--- config.mk ---
export PLATFORM = ihp-sg13g2
export DESIGN_NAME = mem_copy_dma
export DESIGN_NICKNAME = d
export VERILOG_FILES = /design/src/rtl/mem_copy_dma.sv
export SDC_FILE = /design/constraint.sdc
export NUM_CORES = 1
export LEC_CHECK = 0
export ABC_AREA = 1
export BUFFER_PORTS_ARGS = -buffer_cell sg13g2_buf_2
export CAP_MARGIN = 20
export CORE_UTILIZATION = 58
export CTS_CLUSTER_DIAMETER = 40
export DETAILED_ROUTE_END_ITERATION = 10
export PLACE_DENSITY = 0.81
export SETUP_SLACK_MARGIN = 0.02
export SLEW_MARGIN = 20
export SYNTH_ARGS = -nofsm -noshare
export SYNTH_HDL_FRONTEND = slang
export SYNTH_SLANG_ARGS = --single-unit
--- constraint.sdc ---
create_clock -name clk -period 3.3 [get_ports clk]
set_input_delay 0 -clock clk [delete_from_list [all_inputs] [get_ports clk]]
set_output_delay 0 -clock clk [all_outputs]
set_load 0.02 [all_outputs]
--- src/rtl/mem_copy_dma.sv ---
// -----------------------------------------------------------------------------
// mem_copy_dma
//
// Bus initiator that copies a block of 32-bit words from a source address to a
// destination address over the data-RAM port (ce/we/addr/sel/data). It sits
// beside the CPU, and an external arbiter gives it the RAM port while busy=1.
// The RAM returns read data combinationally in the same cycle as ce=1/we=0 and
// commits writes at the clock edge when ce=1/we=1.
//
// Each word takes one READ cycle followed by one WRITE cycle. When the
// destination overlaps the tail of the source (dst above src but inside the
// source block), the copy runs from the highest word downwards so that no
// source word is overwritten before it has been read.
//
// Optional feature, enabled by the macro MEM_COPY_DMA_FILL_EN:
//   adds fill/fill_word. A start with fill=1 skips READ and writes fill_word to
//   len consecutive ascending destination words, one per cycle.
//
// Ports:
//   clk, rst              clock, synchronous active-high reset
//   start                 one-cycle request, sampled only in IDLE
//   abort                 cancels an active transfer (READ/WRITE only)
//   src_addr, dst_addr    byte addresses; bits [1:0] are ignored
//   len                   number of 32-bit words to copy
//   fill, fill_word       (MEM_COPY_DMA_FILL_EN only) fill request and pattern
//   busy                  high from the cycle after start until DONE is left
//   done                  one-cycle pulse in the DONE state
//   words_left            words not yet written
//   ram_ce, ram_we        RAM chip enable / write enable
//   ram_addr, ram_sel     RAM byte address / byte lanes
//   ram_data_o            write data to the RAM
//   ram_data_i            read data from the RAM
// -----------------------------------------------------------------------------
module mem_copy_dma #(
    parameter int ADDR_W = 32,
    parameter int LEN_W  = 16
) (
    input  logic              clk,
    input  logic              rst,
    input  logic              start,
    input  logic              abort,
    input  logic [ADDR_W-1:0] src_addr,
    input  logic [ADDR_W-1:0] dst_addr,
    input  logic [LEN_W-1:0]  len,
`ifdef MEM_COPY_DMA_FILL_EN
    input  logic              fill,
    input  logic [31:0]       fill_word,
`endif
    output logic              busy,
    output logic              done,
    output logic [LEN_W-1:0]  words_left,
    output logic              ram_ce,
    output logic              ram_we,
    output logic [ADDR_W-1:0] ram_addr,
    output logic [3:0]        ram_sel,
    output logic [31:0]       ram_data_o,
    input  logic [31:0]       ram_data_i
);

    // Wide enough that src + 4*len can never wrap in the overlap test.
    localparam int                EXT_W     = ADDR_W + LEN_W + 2;
    localparam logic [ADDR_W-1:0] WORD_MASK = ~ADDR_W'(3);
    localparam logic [ADDR_W-1:0] WORD_STEP = ADDR_W'(4);

    typedef enum logic [1:0] {
        S_IDLE,
        S_READ,
        S_WRITE,
        S_DONE
    } state_e;

    state_e            state_q, state_d;
    logic [ADDR_W-1:0] src_ptr_q, src_ptr_d;
    logic [ADDR_W-1:0] dst_ptr_q, dst_ptr_d;
    logic [LEN_W-1:0]  words_left_q, words_left_d;
    logic [31:0]       data_q, data_d;
    logic              desc_q, desc_d;
    logic              fill_q, fill_d;

    // Fill request as seen at start; tied off in the copy-only build.
    logic        start_fill;
    logic [31:0] start_fill_word;
`ifdef MEM_COPY_DMA_FILL_EN
    assign start_fill      = fill;
    assign start_fill_word = fill_word;
`else
    assign start_fill      = 1'b0;
    assign start_fill_word = '0;
`endif

    // Start-time decode: word-aligned addresses, overlap test, last-word offset.
    logic [ADDR_W-1:0] src_al, dst_al, last_off;
    logic [EXT_W-1:0]  src_ext, dst_ext, span_ext;
    logic [LEN_W-1:0]  len_m1;
    logic              overlap_fwd;

    assign src_al      = src_addr & WORD_MASK;
    assign dst_al      = dst_addr & WORD_MASK;
    assign src_ext     = EXT_W'(src_al);
    assign dst_ext     = EXT_W'(dst_al);
    assign span_ext    = EXT_W'({len, 2'b00});
    assign len_m1      = len - LEN_W'(1);
    assign last_off    = ADDR_W'({len_m1, 2'b00});
    assign overlap_fwd = (dst_ext > src_ext) && (dst_ext < src_ext + span_ext);

    // NOTE: every signal written here gets a default first, so no path through
    // the case statement leaves one unassigned and no latch is inferred.
    always_comb begin
        state_d      = state_q;
        src_ptr_d    = src_ptr_q;
        dst_ptr_d    = dst_ptr_q;
        words_left_d = words_left_q;
        data_d       = data_q;
        desc_d       = desc_q;
        fill_d       = fill_q;
        ram_ce       = 1'b0;
        ram_we       = 1'b0;
        ram_addr     = '0;
        ram_sel      = 4'b0000;
        ram_data_o   = '0;

        unique case (state_q)
            S_IDLE: begin
                if (start) begin
                    words_left_d = len;
                    fill_d       = start_fill;
                    // Fill mode writes data_q without ever reading, so preload it.
                    data_d       = start_fill_word;
                    desc_d       = overlap_fwd && !start_fill;
                    if (overlap_fwd && !start_fill) begin
                        src_ptr_d = src_al + last_off;
                        dst_ptr_d = dst_al + last_off;
                    end else begin
                        src_ptr_d = src_al;
                        dst_ptr_d = dst_al;
                    end
                    if (len == '0) begin
                        state_d = S_DONE;
                    end else if (start_fill) begin
                        state_d = S_WRITE;
                    end else begin
                        state_d = S_READ;
                    end
                end
            end

            S_READ: begin
                ram_ce   = 1'b1;
                ram_sel  = 4'b1111;
                ram_addr = src_ptr_q;
                data_d   = ram_data_i;
                state_d  = abort ? S_IDLE : S_WRITE;
            end

            S_WRITE: begin
                ram_ce       = 1'b1;
                ram_we       = 1'b1;
                ram_sel      = 4'b1111;
                ram_addr     = dst_ptr_q;
                ram_data_o   = data_q;
                // The write commits this edge even if abort is high.
                words_left_d = words_left_q - LEN_W'(1);
                src_ptr_d    = desc_q ? src_ptr_q - WORD_STEP : src_ptr_q + WORD_STEP;
                dst_ptr_d    = desc_q ? dst_ptr_q - WORD_STEP : dst_ptr_q + WORD_STEP;
                if (abort) begin
                    state_d = S_IDLE;
                end else if (words_left_q > LEN_W'(1)) begin
                    state_d = fill_q ? S_WRITE : S_READ;
                end else begin
                    state_d = S_DONE;
                end
            end

            S_DONE: begin
                state_d = S_IDLE;
            end
        endcase
    end

    // NOTE: sequential state uses non-blocking assignments so every register
    // samples the pre-edge values, independent of statement order.
    always_ff @(posedge clk) begin
        if (rst) begin
            state_q      <= S_IDLE;
            src_ptr_q    <= '0;
            dst_ptr_q    <= '0;
            words_left_q <= '0;
            data_q       <= '0;
            desc_q       <= 1'b0;
            fill_q       <= 1'b0;
        end else begin
            state_q      <= state_d;
            src_ptr_q    <= src_ptr_d;
            dst_ptr_q    <= dst_ptr_d;
            words_left_q <= words_left_d;
            data_q       <= data_d;
            desc_q       <= desc_d;
            fill_q       <= fill_d;
        end
    end

    assign busy       = (state_q != S_IDLE);
    assign done       = (state_q == S_DONE);
    assign words_left = words_left_q;

endmodule

==> results of run 1 <==
[final timing paths]
check	startpoint	endpoint	cells past startpoint
setup / recovery	desc_q$_SDFFE_PP0P_	src_ptr_q[30]$_SDFFE_PP0P_	37
hold / removal	dst_addr[27]	dst_ptr_q[28]$_SDFFE_PP0P_	5
setup reg to reg	desc_q$_SDFFE_PP0P_	src_ptr_q[30]$_SDFFE_PP0P_	37
hold reg to reg	data_q[29]$_SDFFE_PP0P_	data_q[29]$_SDFFE_PP0P_	2
[worst max-delay path, delay by kind of cell (launching register included)]
kind / cells / cell delay [ns]
flops: 1 / 0.21
simple gates: 27 / 1.91
compound gates: 8 / 0.84
buf+inv: 1 / 0.10
xor+xnor: 1 / 0.15
[sequential cells by signal, indices dropped and copies added (netlist names)]
signal,count
desc_q,1
dst_ptr_q,30
src_ptr_q,30
words_left,16
state_q,2
data_q,32
[per-stage QoR]
stage	hold slack (ns)	area, µm²
3_3_place_gp	0.196	24400
2_1_floorplan	0.128	23100
5_1_grt	0.0243	27500
3_5_place_dp	0.199	24400
6_report	0.0299	27500
4_1_cts	0.00461	26800
[what timing repair did]
item | CTS | global route
hold buffers | 54 | 1
setup endpoints to repair | 8 | 35
setup buffers | 106 | 74
endpoints found under the hold margin | 55 | 1
pin swaps | 6 | 41
resized for setup | 8 | 83
[layout make-up]
type / instances / area, µm²
flip-flops and latches: 111 / 5440
clock buffers: 17 / 749
multi-input cells: 1511 / 14200
inverters: 238 / 1310
clock inverters: 1 / 5.44
fillers: 1880 / 10200
tie cells: 113 / 820
repair buffers: 548 / 4980
[routing by layer]
metal,track usage,vias up
Metal1,-,7544
Metal2,0.368,6821
Metal3,0.217,856
Metal4,0.00900,18
Metal5,0,-
[cell families after synthesis]
logic type | after synthesis
and+or+nand+nor | 879
AOI/OAI and AO/OA | 494
buffers and inverters | 433
xor gates and xnor gates | 138
DFF | 111
other | 2
[power breakdown]
group | total, mW | internal (mW) | switching (mW)
combinational | 1.25 | 0.508 | 0.746
sequential | 2.02 | 1.94 | 0.0771
clock | 1.14 | 0.727 | 0.410
total | 4.41 | 3.18 | 1.23
[cell usage in the layout (no fill, tap or decap)]
cell type | Yosys | final
dlygate4sd3_1 | 0 | 55
a21oi_2 | 2 | 17
buf_2 | 19 | 207
tielo | 1 | 2
nand2_1 | 351 | 319
dfrbpq_2 | 0 | 2
xnor2_1 | 86 | 86
nor3_1 | 25 | 24
buf_1 | 157 | 275
and2_2 | 0 | 1
and2_1 | 22 | 21
nand3b_1 | 5 | 5
nor2_1 | 244 | 229
nor2b_1 | 50 | 46
nor3_2 | 5 | 6
a21oi_1 | 181 | 166
nand3_1 | 82 | 82
a221oi_1 | 38 | 38
o21ai_1 | 208 | 208
nand2b_2 | 1 | 1
a21o_1 | 10 | 10
buf_16 | 0 | 16
dfrbpq_1 | 111 | 109
nand2_2 | 22 | 54
nor2b_2 | 0 | 4
nor2_2 | 14 | 29
nor4_1 | 7 | 7
buf_8 | 6 | 6
nand4_1 | 14 | 14
a22oi_1 | 55 | 55
nand2b_1 | 37 | 37
inv_2 | 4 | 6
xor2_1 | 52 | 52
buf_4 | 12 | 6
tiehi | 1 | 111
inv_1 | 234 | 233
==> results.txt, run 1 <==
- Detailed routing inserted a total of 15.2k vias.
- The max-fanout violation count was 1.
- Clock latency reported for the late side of the worst-skew pair: 0.30 ns
* Unrepaired setup endpoints after global routing: true
- Setup violators final: 1
* Initial detailed-routing violation count: 1260
* Normalized max-slew margin: 0.832
- In this run, CTS created clock tree buffers numbering 17.
- In the detailed route, the total length drawn on Metal3 is 26000 µm.
- At the pin with the least slew margin, the transition time is 0.421 ns.
- From synthesis to final layout, the design area changed by 23.2%.
- Fin. Hold Viols: 0
- The final layout contains routed wiring with a total length of 61700 µm.
- Dividing total power by cell area gives a power density of 161 nW/µm².
* Final worst slack: -0.0397 ns
- Yosys top cell by area: dfrbpq_1
* Synthesized flop and latch total: 111
- By count the netlist is led by 351 x nand2_1, 244 x nor2_1, 234 x inv_1.
- Count of mapped cells out of synthesis: 2057
* Post-route fraction of the period consumed by the critical path: 1.01
- Summed over all cells, the static leakage comes to 799 nW.
- Maximum number of pins on one net before global-route repair: 17
* Pre-Repair DR Iteration Count: 5
- Type of the worst setup path: reg -> reg
- Number of I/O pins: 204
- The checks that failed: fanout limit, setup timing.
* Sum of net half-perimeters after detailed placement: 45700 µm
* Vias in the first global route: 14.2k
- Post-layout min period: 3.34 ns
- Simple-gate portion of the synthesized area: 0.317
- After synthesis, the mean cell area works out to 10.8 µm².
- For this run, the total global-route usage over all layers was measured as 0.144.
- Max Used Layer: Metal5
- The floorplan has 51 rows.
* Number of sinks driven by the clock tree: 111
- Portion of synthesized cell area occupied by the leading cell type: 0.244
* Largest stage delay on the critical path: 0.21 ns
- Routability-driven placement finished with a final weighted congestion of 0.569.
- First-pass GRT wire length: 92400 µm
- Wire segments on Metal4 add up to 5790 µm in the final route.
* Routed Metal2 length: 29800 µm
- Flip-flop cell with the highest count after synthesis: dfrbpq_1
- By instance count, the leading cell after synthesis is nand2_1.
* Largest fanout on the critical path: 4
- Post-route DRC: 0
- The run finished, with violations left.
- In this run the vertical extent of the chip is 231 µm.
- Final layout net count: 2656
- Number of tapcells: 0
* Number of max-cap violations: 0
- Peak supply drop: 8.69 mV
- Summed over all layers, the global routing overflow is 0.
- Static timing analysis puts the maximum clock frequency at 0.299 GHz.
- Kind of end point of the critical path: flop
- For the worst setup path, the data required time is 3.48 ns.
- The initial antenna violation count is 0.
- Final Instance Count excl. Fillers: 2539
- Setup tns final: -0.0397 ns
* Root Buffer Master: buf_8
- By instance count, the cell type seen most on the critical path is nand2_2.
- The portion of synthesized area spent on multiplexers is 0.
* N_diodes: 0
* Signal arrival time at the worst endpoint: 3.52 ns
- Of the cells placed in the final design, the portion with a size suffix greater than 1 is 0.140.
- Clock-pin slew was measured on the worst setup and hold paths at 0.03 ns.
- For flop-to-flop paths, the worst setup slack is -0.04 ns.
* DP Worst Slack: -0.137 ns
- Total Power Consumption: 4.41 mW
- By area, the combinational part of the netlist is dominated by simple AND/OR/NAND/NOR gates.
* Placed Instances: 2317
* Startpoint kind of the worst setup timing path: flop
- Starting density of the core: 0.592
- In this run the standard cell core region covers 37700 µm².
- Across the routed clock network, the largest skew measured is 0.00617 ns.
* Remaining antenna violation count after routing: 0
- Full die area: 53400 µm²
* Cells taking the most area after synthesis: dfrbpq_1 24%, nand2_1 11%, o21ai_1 8.5%
* Cell area after technology mapping: 22300 µm²
- The clock passes through at most 2 buffers.
- Clock tree from TritonCTS: built
* Max stage delay cell, worst path: dfrbpq_2
* Horizontal extent of the die: 231 µm
- The count of buffers added on input and output ports is 197.
* Synthesized-area fraction occupied by xor and xnor cells: 0.0899
* Complex-gate fraction of the synthesized area: 0.217
- For this run, the register share of the synthesized area comes to 0.244.
- Number of library cell types mapped by synthesis: 32
* Final Max Tran Viols: 0
- Count of synthesis-stage warnings from yosys: 1
* Share of the core filled with cells in the final layout: 0.729
- Dividing the detail-routed wire length by the instance count gives 24.3 µm.
* Via/cell ratio: 6.00
* Worst hold-check path type: in -> reg
- H-Tree Level Count: 4
Power figures use the tool's default switching activity.
==> run 2, diff against run 1 <==
--- a/config.mk
+++ b/config.mk
@@ -9,9 +9,11 @@
 export BUFFER_PORTS_ARGS = -buffer_cell sg13g2_buf_2
 export CAP_MARGIN = 20
 export CORE_UTILIZATION = 58
+export CTS_BUF_LIST = sg13g2_buf_8
 export CTS_CLUSTER_DIAMETER = 40
 export DETAILED_ROUTE_END_ITERATION = 10
-export PLACE_DENSITY = 0.81
+export MAX_ROUTING_LAYER = Metal4
+export PLACE_DENSITY = 0.89
 export SETUP_SLACK_MARGIN = 0.02
 export SLEW_MARGIN = 20
 export SYNTH_ARGS = -nofsm -noshare
==> results.txt, run 2 (synthesis gave the netlist of run 1 again) <==
- Number of tapcells: 0
- The die covers 53400 µm².
- Before antenna repair, the detailed router went through 5 iterations.
- Post-route DRC: 0
- Clock latency reported for the late side of the worst-skew pair: 0.24 ns
- Fin. Hold Viols: 0
- Placed Instances: 2315
* Fraction of power spent switching nets: 0.292
- Largest stage delay on the critical path: 0.22 ns
- Routability-driven placement finished with a final weighted congestion of 0.722.
- Of the total power, combinational logic draws 0.299.
- Unrepaired setup endpoints after global routing: true
* Routed wire length per instance: 24.9 µm
- Filler Cell Count: 1857
* Violated checks: fanout limit
- The clock passes through at most 2 buffers.
- Detailed routing inserted a total of 15.2k vias.
* Sum of net half-perimeters after detailed placement: 45400 µm
* Largest fanout on the critical path: 6
* Result of the run: complete, but fails checks
* Data required time at the worst endpoint: 3.41 ns
- Number of max-fanout violations in the final report: 1
* Cell row count: 51
- Summed over all layers, the routed wires come to 61200 µm.
- Achievable clock frequency: 0.309 GHz
- Setup violators final: 0
- Final Instance Count excl. Fillers: 2457
- For the worst flop-to-flop path, the logic depth is 35.
- Leading cell type in the layout, fill and taps excluded: nand2_1
* Via/cell ratio: 6.21
- For this design the ratio of total power to cell area is 148 nW/µm².
* Fraction of layout instances using a drive strength above 1: 0.148
* N_diodes: 0
- The initial utilization of the core area, before any placement, comes to 0.592.
- TritonCTS created 17 clock buffers.
- Final design instance area without fill: 26500 µm²
- Overall die height: 231 µm
* Flip-flop count of the largest register after layout: 32
- Number of cells on the worst hold path: 4
- The first global-routing pass estimated 89700 µm of wire.
- In this run the cell area measured after placement is 24300 µm².
- At the end of the flow, the number of nets in the layout was 2574.
- Final worst slack: 0.0587 ns
- Switching power total: 1.15 mW
- Leakage: 858 nW
- Number of I/O pins: 204
- After layout, the minimum clock period comes to 3.24 ns.
- The internal power of the cells totals 2.77 mW.
- Area of the core: 37700 µm²
- The number of global-route vias before repair came to 13.8k.
- Worst setup skew after layout: 0.00760 ns
* Final Max Tran Viols: 0
- H-Tree Level Count: 4
* Number of sinks driven by the clock tree: 111
* Reg clk slew, reported paths: 0.04 ns
- The first routing iteration left 1262 violations.
- The worst setup path is captured at a flop.
* Number of port buffers: 197
- The min-delay analysis places its worst path in the category in -> reg.
- R2R Path Start: desc_q$_SDFFE_PP0P_
- The worst-case IR drop observed on VDD is 8.12 mV.
- End of the worst register-to-register path: dst_ptr_q[30]$_SDFFE_PP0P_
- Leaving out fill and tap cells, the most frequent cells in the layout are 306 x nand2_1, 232 x inv_1, 232 x nor2_1.
- Across every metal layer, demand over resource in global routing totals 0.194.
- Entering global routing, the biggest net connects 17 pins.
- The tool flagged a number of max-cap violations equal to 0.
* Normalized max-slew margin: 0.843
- From left edge to right edge, the die measures 231 µm.
- Post-route fraction of the period consumed by the critical path: 0.982
- Of the total power, registers draw 0.516.
- Remaining antenna violation count after routing: 0
* Area added between synthesis and finish: 18.7%
- Startpoint kind of the worst setup timing path: flop
- Worst-case hold slack: 0.0352 ns
- In this run the worst setup path begins at desc_q$_SDFFE_PP0P_.
* Timing endpoint of the critical path: dst_ptr_q[30]$_SDFFE_PP0P_
* Clock tree from TritonCTS: built
- Antenna violations before repair: 0
- The slowest stage of the critical path belongs to the cell dfrbpq_2.
* Root Buffer Master: buf_8
- The critical path in this run is classified as reg -> reg.
* FF-to-FF setup slack: 0.06 ns
* Most frequent cell on the critical path: nand2_2
- Register with the highest flop count: data_q
- OpenSTA, run right after detailed placement, puts the worst setup slack at -0.0759 ns.
* Portion of total power attributed to the clock network: 0.185
* Largest registers: data_q: 32 flops, dst_ptr_q: 30 flops, src_ptr_q: 30 flops
* Signal arrival time at the worst endpoint: 3.35 ns
- The total overflow left after global routing is 0.
- Pin slew with the least headroom to its limit: 0.393 ns
run 2: cell types whose count changed in the layout (fill, tap and decap cells not counted), moves of 2 or more:
cell           previous run  this run
nor2_1                  229       232
buf_2                   207       204
buf_8                     6        20
buf_16                   16         3
nand2_2                  54        67
nor2_2                   29        26
buf_1                   275       219
nand2_1                 319       306
a21oi_2                  17        20
a21oi_1                 166       163
buf_4                     6         1
and2_2                    1         3
and2_1                   21        19
dlygate4sd3_1            55        36
run 2: cell type report:
cell class | count | area [µm²] | share of cell area
Inverter | 238 | 1310 | 0.0495
Multi-Input combinational cell | 1511 | 14200 | 0.538
Tie cell | 113 | 820 | 0.0310
Timing Repair Buffer | 466 | 4250 | 0.161
Clock buffer | 17 | 401 | 0.0152
Clock inverter | 1 | 5.44 | 0.000206
Sequential cell | 111 | 5440 | 0.206
run 2: repair_timing:
item	CTS	global route
setup buffers	21	69
gates resized for setup	7	98
pin swaps	4	52
hold buffers	36	0
endpoints found under the hold margin	37	0
endpoints found under the setup margin	5	59
run 2: metal layers:
| metal | share of wire | global-route usage | routed length [µm] | vias to the layer above |
|---|---|---|---|---|
| Metal5 | 0 | - | 0 | - |
| Metal4 | 0.11 | 0.0137 | 6660 | 0 |
| Metal3 | 0.40 | 0.204 | 24700 | 985 |
| Metal2 | 0.49 | 0.360 | 29900 | 6890 |
| Metal1 | - | - | - | 7371 |
run 2: critical path: cells and delay by family (launching register included):
kind	cells	cell delay (ns)
AND/OR/NAND/NOR	23	1.73
XOR/XNOR	1	0.15
AO/OA/AOI/OAI	9	0.77
flip-flops	1	0.22
buffers and inverters	2	0.23
run 2: how the worst min path moves through the flow:
stage,start,end,slack (ns)
floorplan,ram_data_i[0],data_q[0]$_SDFFE_PP0P_,0.13
global placement,ram_data_i[8],data_q[8]$_SDFFE_PP0P_,0.19
detailed placement,ram_data_i[11],data_q[11]$_SDFFE_PP0P_,0.20
CTS,len[3],words_left[3]$_SDFFE_PP0P_,0.03
global route,src_addr[28],src_ptr_q[28]$_SDFFE_PP0P_,0.02
finish,src_addr[28],src_ptr_q[28]$_SDFFE_PP0P_,0.04
run 2: metrics by stage:
| step | power [mW] | TNS, ns | util |
|---|---|---|---|
| 2_1_floorplan | 2.80 | 0 | - |
| 3_3_place_gp | 3.02 | 0 | 0.646 |
| 3_5_place_dp | 3.06 | -0.729 | 0.646 |
| 4_1_cts | 3.81 | 0 | 0.677 |
| 5_1_grt | 4.08 | -1.49 | 0.702 |
| 6_report | 3.92 | 0 | 0.702 |
run 2: power by group through the flow:
stage | Sequential, mW | Combinational, mW | Clock [mW]
2_1_floorplan | 1.99 | 0.809 | 0
3_3_place_gp | 2.03 | 0.995 | 0
3_5_place_dp | 2.03 | 1.03 | 0
4_1_cts | 2.02 | 1.07 | 0.728
5_1_grt | 2.03 | 1.28 | 0.774
6_report | 2.02 | 1.17 | 0.727
==> run 3, diff against run 2 <==
--- a/config.mk
+++ b/config.mk
@@ -8,6 +8,7 @@
 export ABC_AREA = 1
 export BUFFER_PORTS_ARGS = -buffer_cell sg13g2_buf_2
 export CAP_MARGIN = 20
+export CORE_ASPECT_RATIO = 0.75
 export CORE_UTILIZATION = 58
 export CTS_BUF_LIST = sg13g2_buf_8
 export CTS_CLUSTER_DIAMETER = 40
==> results.txt, run 3 (synthesis gave the netlist of run 1 again) <==
- Number of tapcells: 0
- In the layout the commonest cells are 314 x nand2_1, 234 x inv_1, 234 x nor2_1.
- The final hold violation count came to 0.
* Final design instance area without fill: 26200 µm²
- Leakage: 857 nW
- Clock latency reported for the late side of the worst-skew pair: 0.24 ns
- For this run, design rule violations remaining after detail routing come to 0.
- For this run, the total global-route usage over all layers was measured as 0.201.
- Pre-Repair DR Iteration Count: 5
- Root Buffer Master: buf_8
* Violated checks: fanout limit
- Normalized max-slew margin: 0.829
* Data required time at the worst endpoint: 3.42 ns
* Full die area: 53500 µm²
- The register with the most flip-flops in the layout has 32 of them.
- Of all nets on the critical path, the largest fanout is 7.
- Setup violators final: 0
- After floorplanning, the core was divided into 44 placement rows.
- Dividing the detail-routed via count by the number of cells gives 6.17.
- Part of the total power dissipated in combinational logic: 0.300
* Most frequent cell on the critical path: nand2_2
* Share of the core filled with cells in the final layout: 0.697
* Max stage delay cell, worst path: dfrbpq_2
- Post-route fraction of the period consumed by the critical path: 0.988
- Remaining antenna violation count after routing: 0
* Combined flip-flop and latch cell area: 5440 µm²
* Overall die height: 205 µm
- Number of sinks driven by the clock tree: 111
- After detailed routing, the average wire length per cell comes to 25.7 µm.
- Post-Place Cell Area: 24300 µm²
* Worst hold-check path type: in -> reg
- Largest stage delay on the critical path: 0.24 ns
- The layout has 1939 filler cells.
* Peak supply drop: 2.80 mV
* Post-layout min period: 3.26 ns
- Relative to the synthesized area, the layout overhead comes to 17.6%.
* Achievable clock frequency: 0.307 GHz
- Horizontal extent of the die: 261 µm
- Maximum number of pins on one net before global-route repair: 17
- Setup repair after global routing could not meet its margin everywhere.
- The most critical setup path has its startpoint at desc_q$_SDFFE_PP0P_.
* Type of the worst setup path: reg -> reg
* Switching power total: 1.18 mW
- Clock tree from TritonCTS: built
- After floorplanning, the core was sized to cover 37600 µm².
- Start point of the worst hold path: len[11]
- The worst setup path is captured at a flop.
- Pin slew with the least headroom to its limit: 0.430 ns
- Vias in the first global route: 14.0k
- Signal arrival time at the worst endpoint: 3.38 ns
- In this run the power density over the cells is 151 nW/µm².
- The initial antenna violation count is 0.
- Buffers placed on the I/O ports in this run total 197.
- Register with the highest flop count: data_q
- Initial detailed-routing violation count: 1051
* Max Root-Sink Buffers: 2
- Overall overflow remaining after global route: 0
- Final weighted congestion in routability-driven placement: 0.699
* Reg clk slew, reported paths: 0.04 ns
- For flop-to-flop paths, the worst setup slack is 0.04 ns.
* First-pass GRT wire length: 92600 µm
- The number of max-slew violations in the final report was 0.
- In the final layout, the share of cells above drive strength 1 is 0.143.
- Total CTS buffers: 17
* H-Tree Level Count: 4
- Overall via count from detail_route: 15.1k
- N_diodes: 0
- Portion of total power attributed to the clock network: 0.186
- Cell internal power was estimated by the tool at 2.77 mW.
- 204 I/O pins were placed.
- Leading cell type in the layout, fill and taps excluded: nand2_1
* Startpoint kind of the worst setup timing path: flop
* Number of max-cap violations: 0
- The worst register-to-register path begins at desc_q$_SDFFE_PP0P_.
* Starting density of the core: 0.593
- Worst setup skew after layout: 0.00711 ns
- Sequential share of power: 0.513
- Largest registers: data_q: 32 flops, dst_ptr_q: 30 flops, src_ptr_q: 30 flops
- Sum of net half-perimeters after detailed placement: 48400 µm
- The net count of the finished layout is 2557.
* Final Routed Wirelength: 62700 µm
- In the final layout, the multi-input gates occupy 14200 µm².
* Result of the run: complete, but fails checks
- The max-fanout violation count is 1.
- Of the total power, the share spent switching nets is 0.298.
run 3: cell types whose count changed in the layout (fill, tap and decap cells not counted), sizes merged:
cell         change
dlygate4sd3      -1
buf             -16
run 3: final timing paths:
check	to	depth (start not counted)
setup / recovery	src_ptr_q[30]$_SDFFE_PP0P_	37
hold / removal	words_left[11]$_SDFFE_PP0P_	3
hold reg to reg	data_q[26]$_SDFFE_PP0P_	2
setup reg to reg	src_ptr_q[30]$_SDFFE_PP0P_	37
run 3: metrics by stage:
step,setup WS [ns],cells,hold slack (ns),setup TNS (ns),power (mW)
after global routing,-0.143,2440,0.0228,-1.83,4.10
after floorplan,0.321,2168,0.128,0,2.80
after CTS,0.00647,2382,0.0220,0,3.84
after detailed placement,-0.155,2306,0.167,-0.670,3.08
after global placement,0.0424,2306,0.172,0,3.04
final,0.0397,2440,0.0455,0,3.95
run 3: routing by layer:
metal	part of all wire	routed length (µm)	vias up	global-route usage
Metal2	0.47	29200	6809	0.352
Metal5	0	0	-	-
Metal3	0.44	27800	924	0.235
Metal4	0.090	5660	0	0.00733
Metal1	-	-	7326	-
run 3: power groups by stage:
stage	sequential, mW	clock [mW]	combinational, mW
3_5_place_dp	2.04	0	1.05
4_1_cts	2.02	0.733	1.09
2_1_floorplan	1.99	0	0.809
3_3_place_gp	2.03	0	1.01
5_1_grt	2.03	0.782	1.29
6_report	2.03	0.736	1.19
run 3: repair_timing:
action                                 in CTS  in global routing
hold buffers                               35                  0
cloned                                      0                  0
pin swaps                                   3                 51
endpoints found under the hold margin      37                  0
setup endpoints to repair                   7                 58
resized for setup                           3                 87
setup buffers                              23                 62
run 3: worst max-delay path: cells and delay by family (launching register included):
family          cells  cell delay, ns
compound gates      8            0.78
simple gates       27            1.86
buf+inv             1            0.13
flops               1            0.24
xor+xnor            1            0.13
run 3: layout make-up:
| type | instances | share of cell area |
|---|---|---|
| Multi-Input combinational cell | 1511 | 0.540 |
| Clock buffer | 17 | 0.0153 |
| Clock inverter | 1 | 0.000208 |
| Tie cell | 113 | 0.0313 |
| Inverter | 238 | 0.0498 |
| Timing Repair Buffer | 449 | 0.156 |
| Sequential cell | 111 | 0.208 |
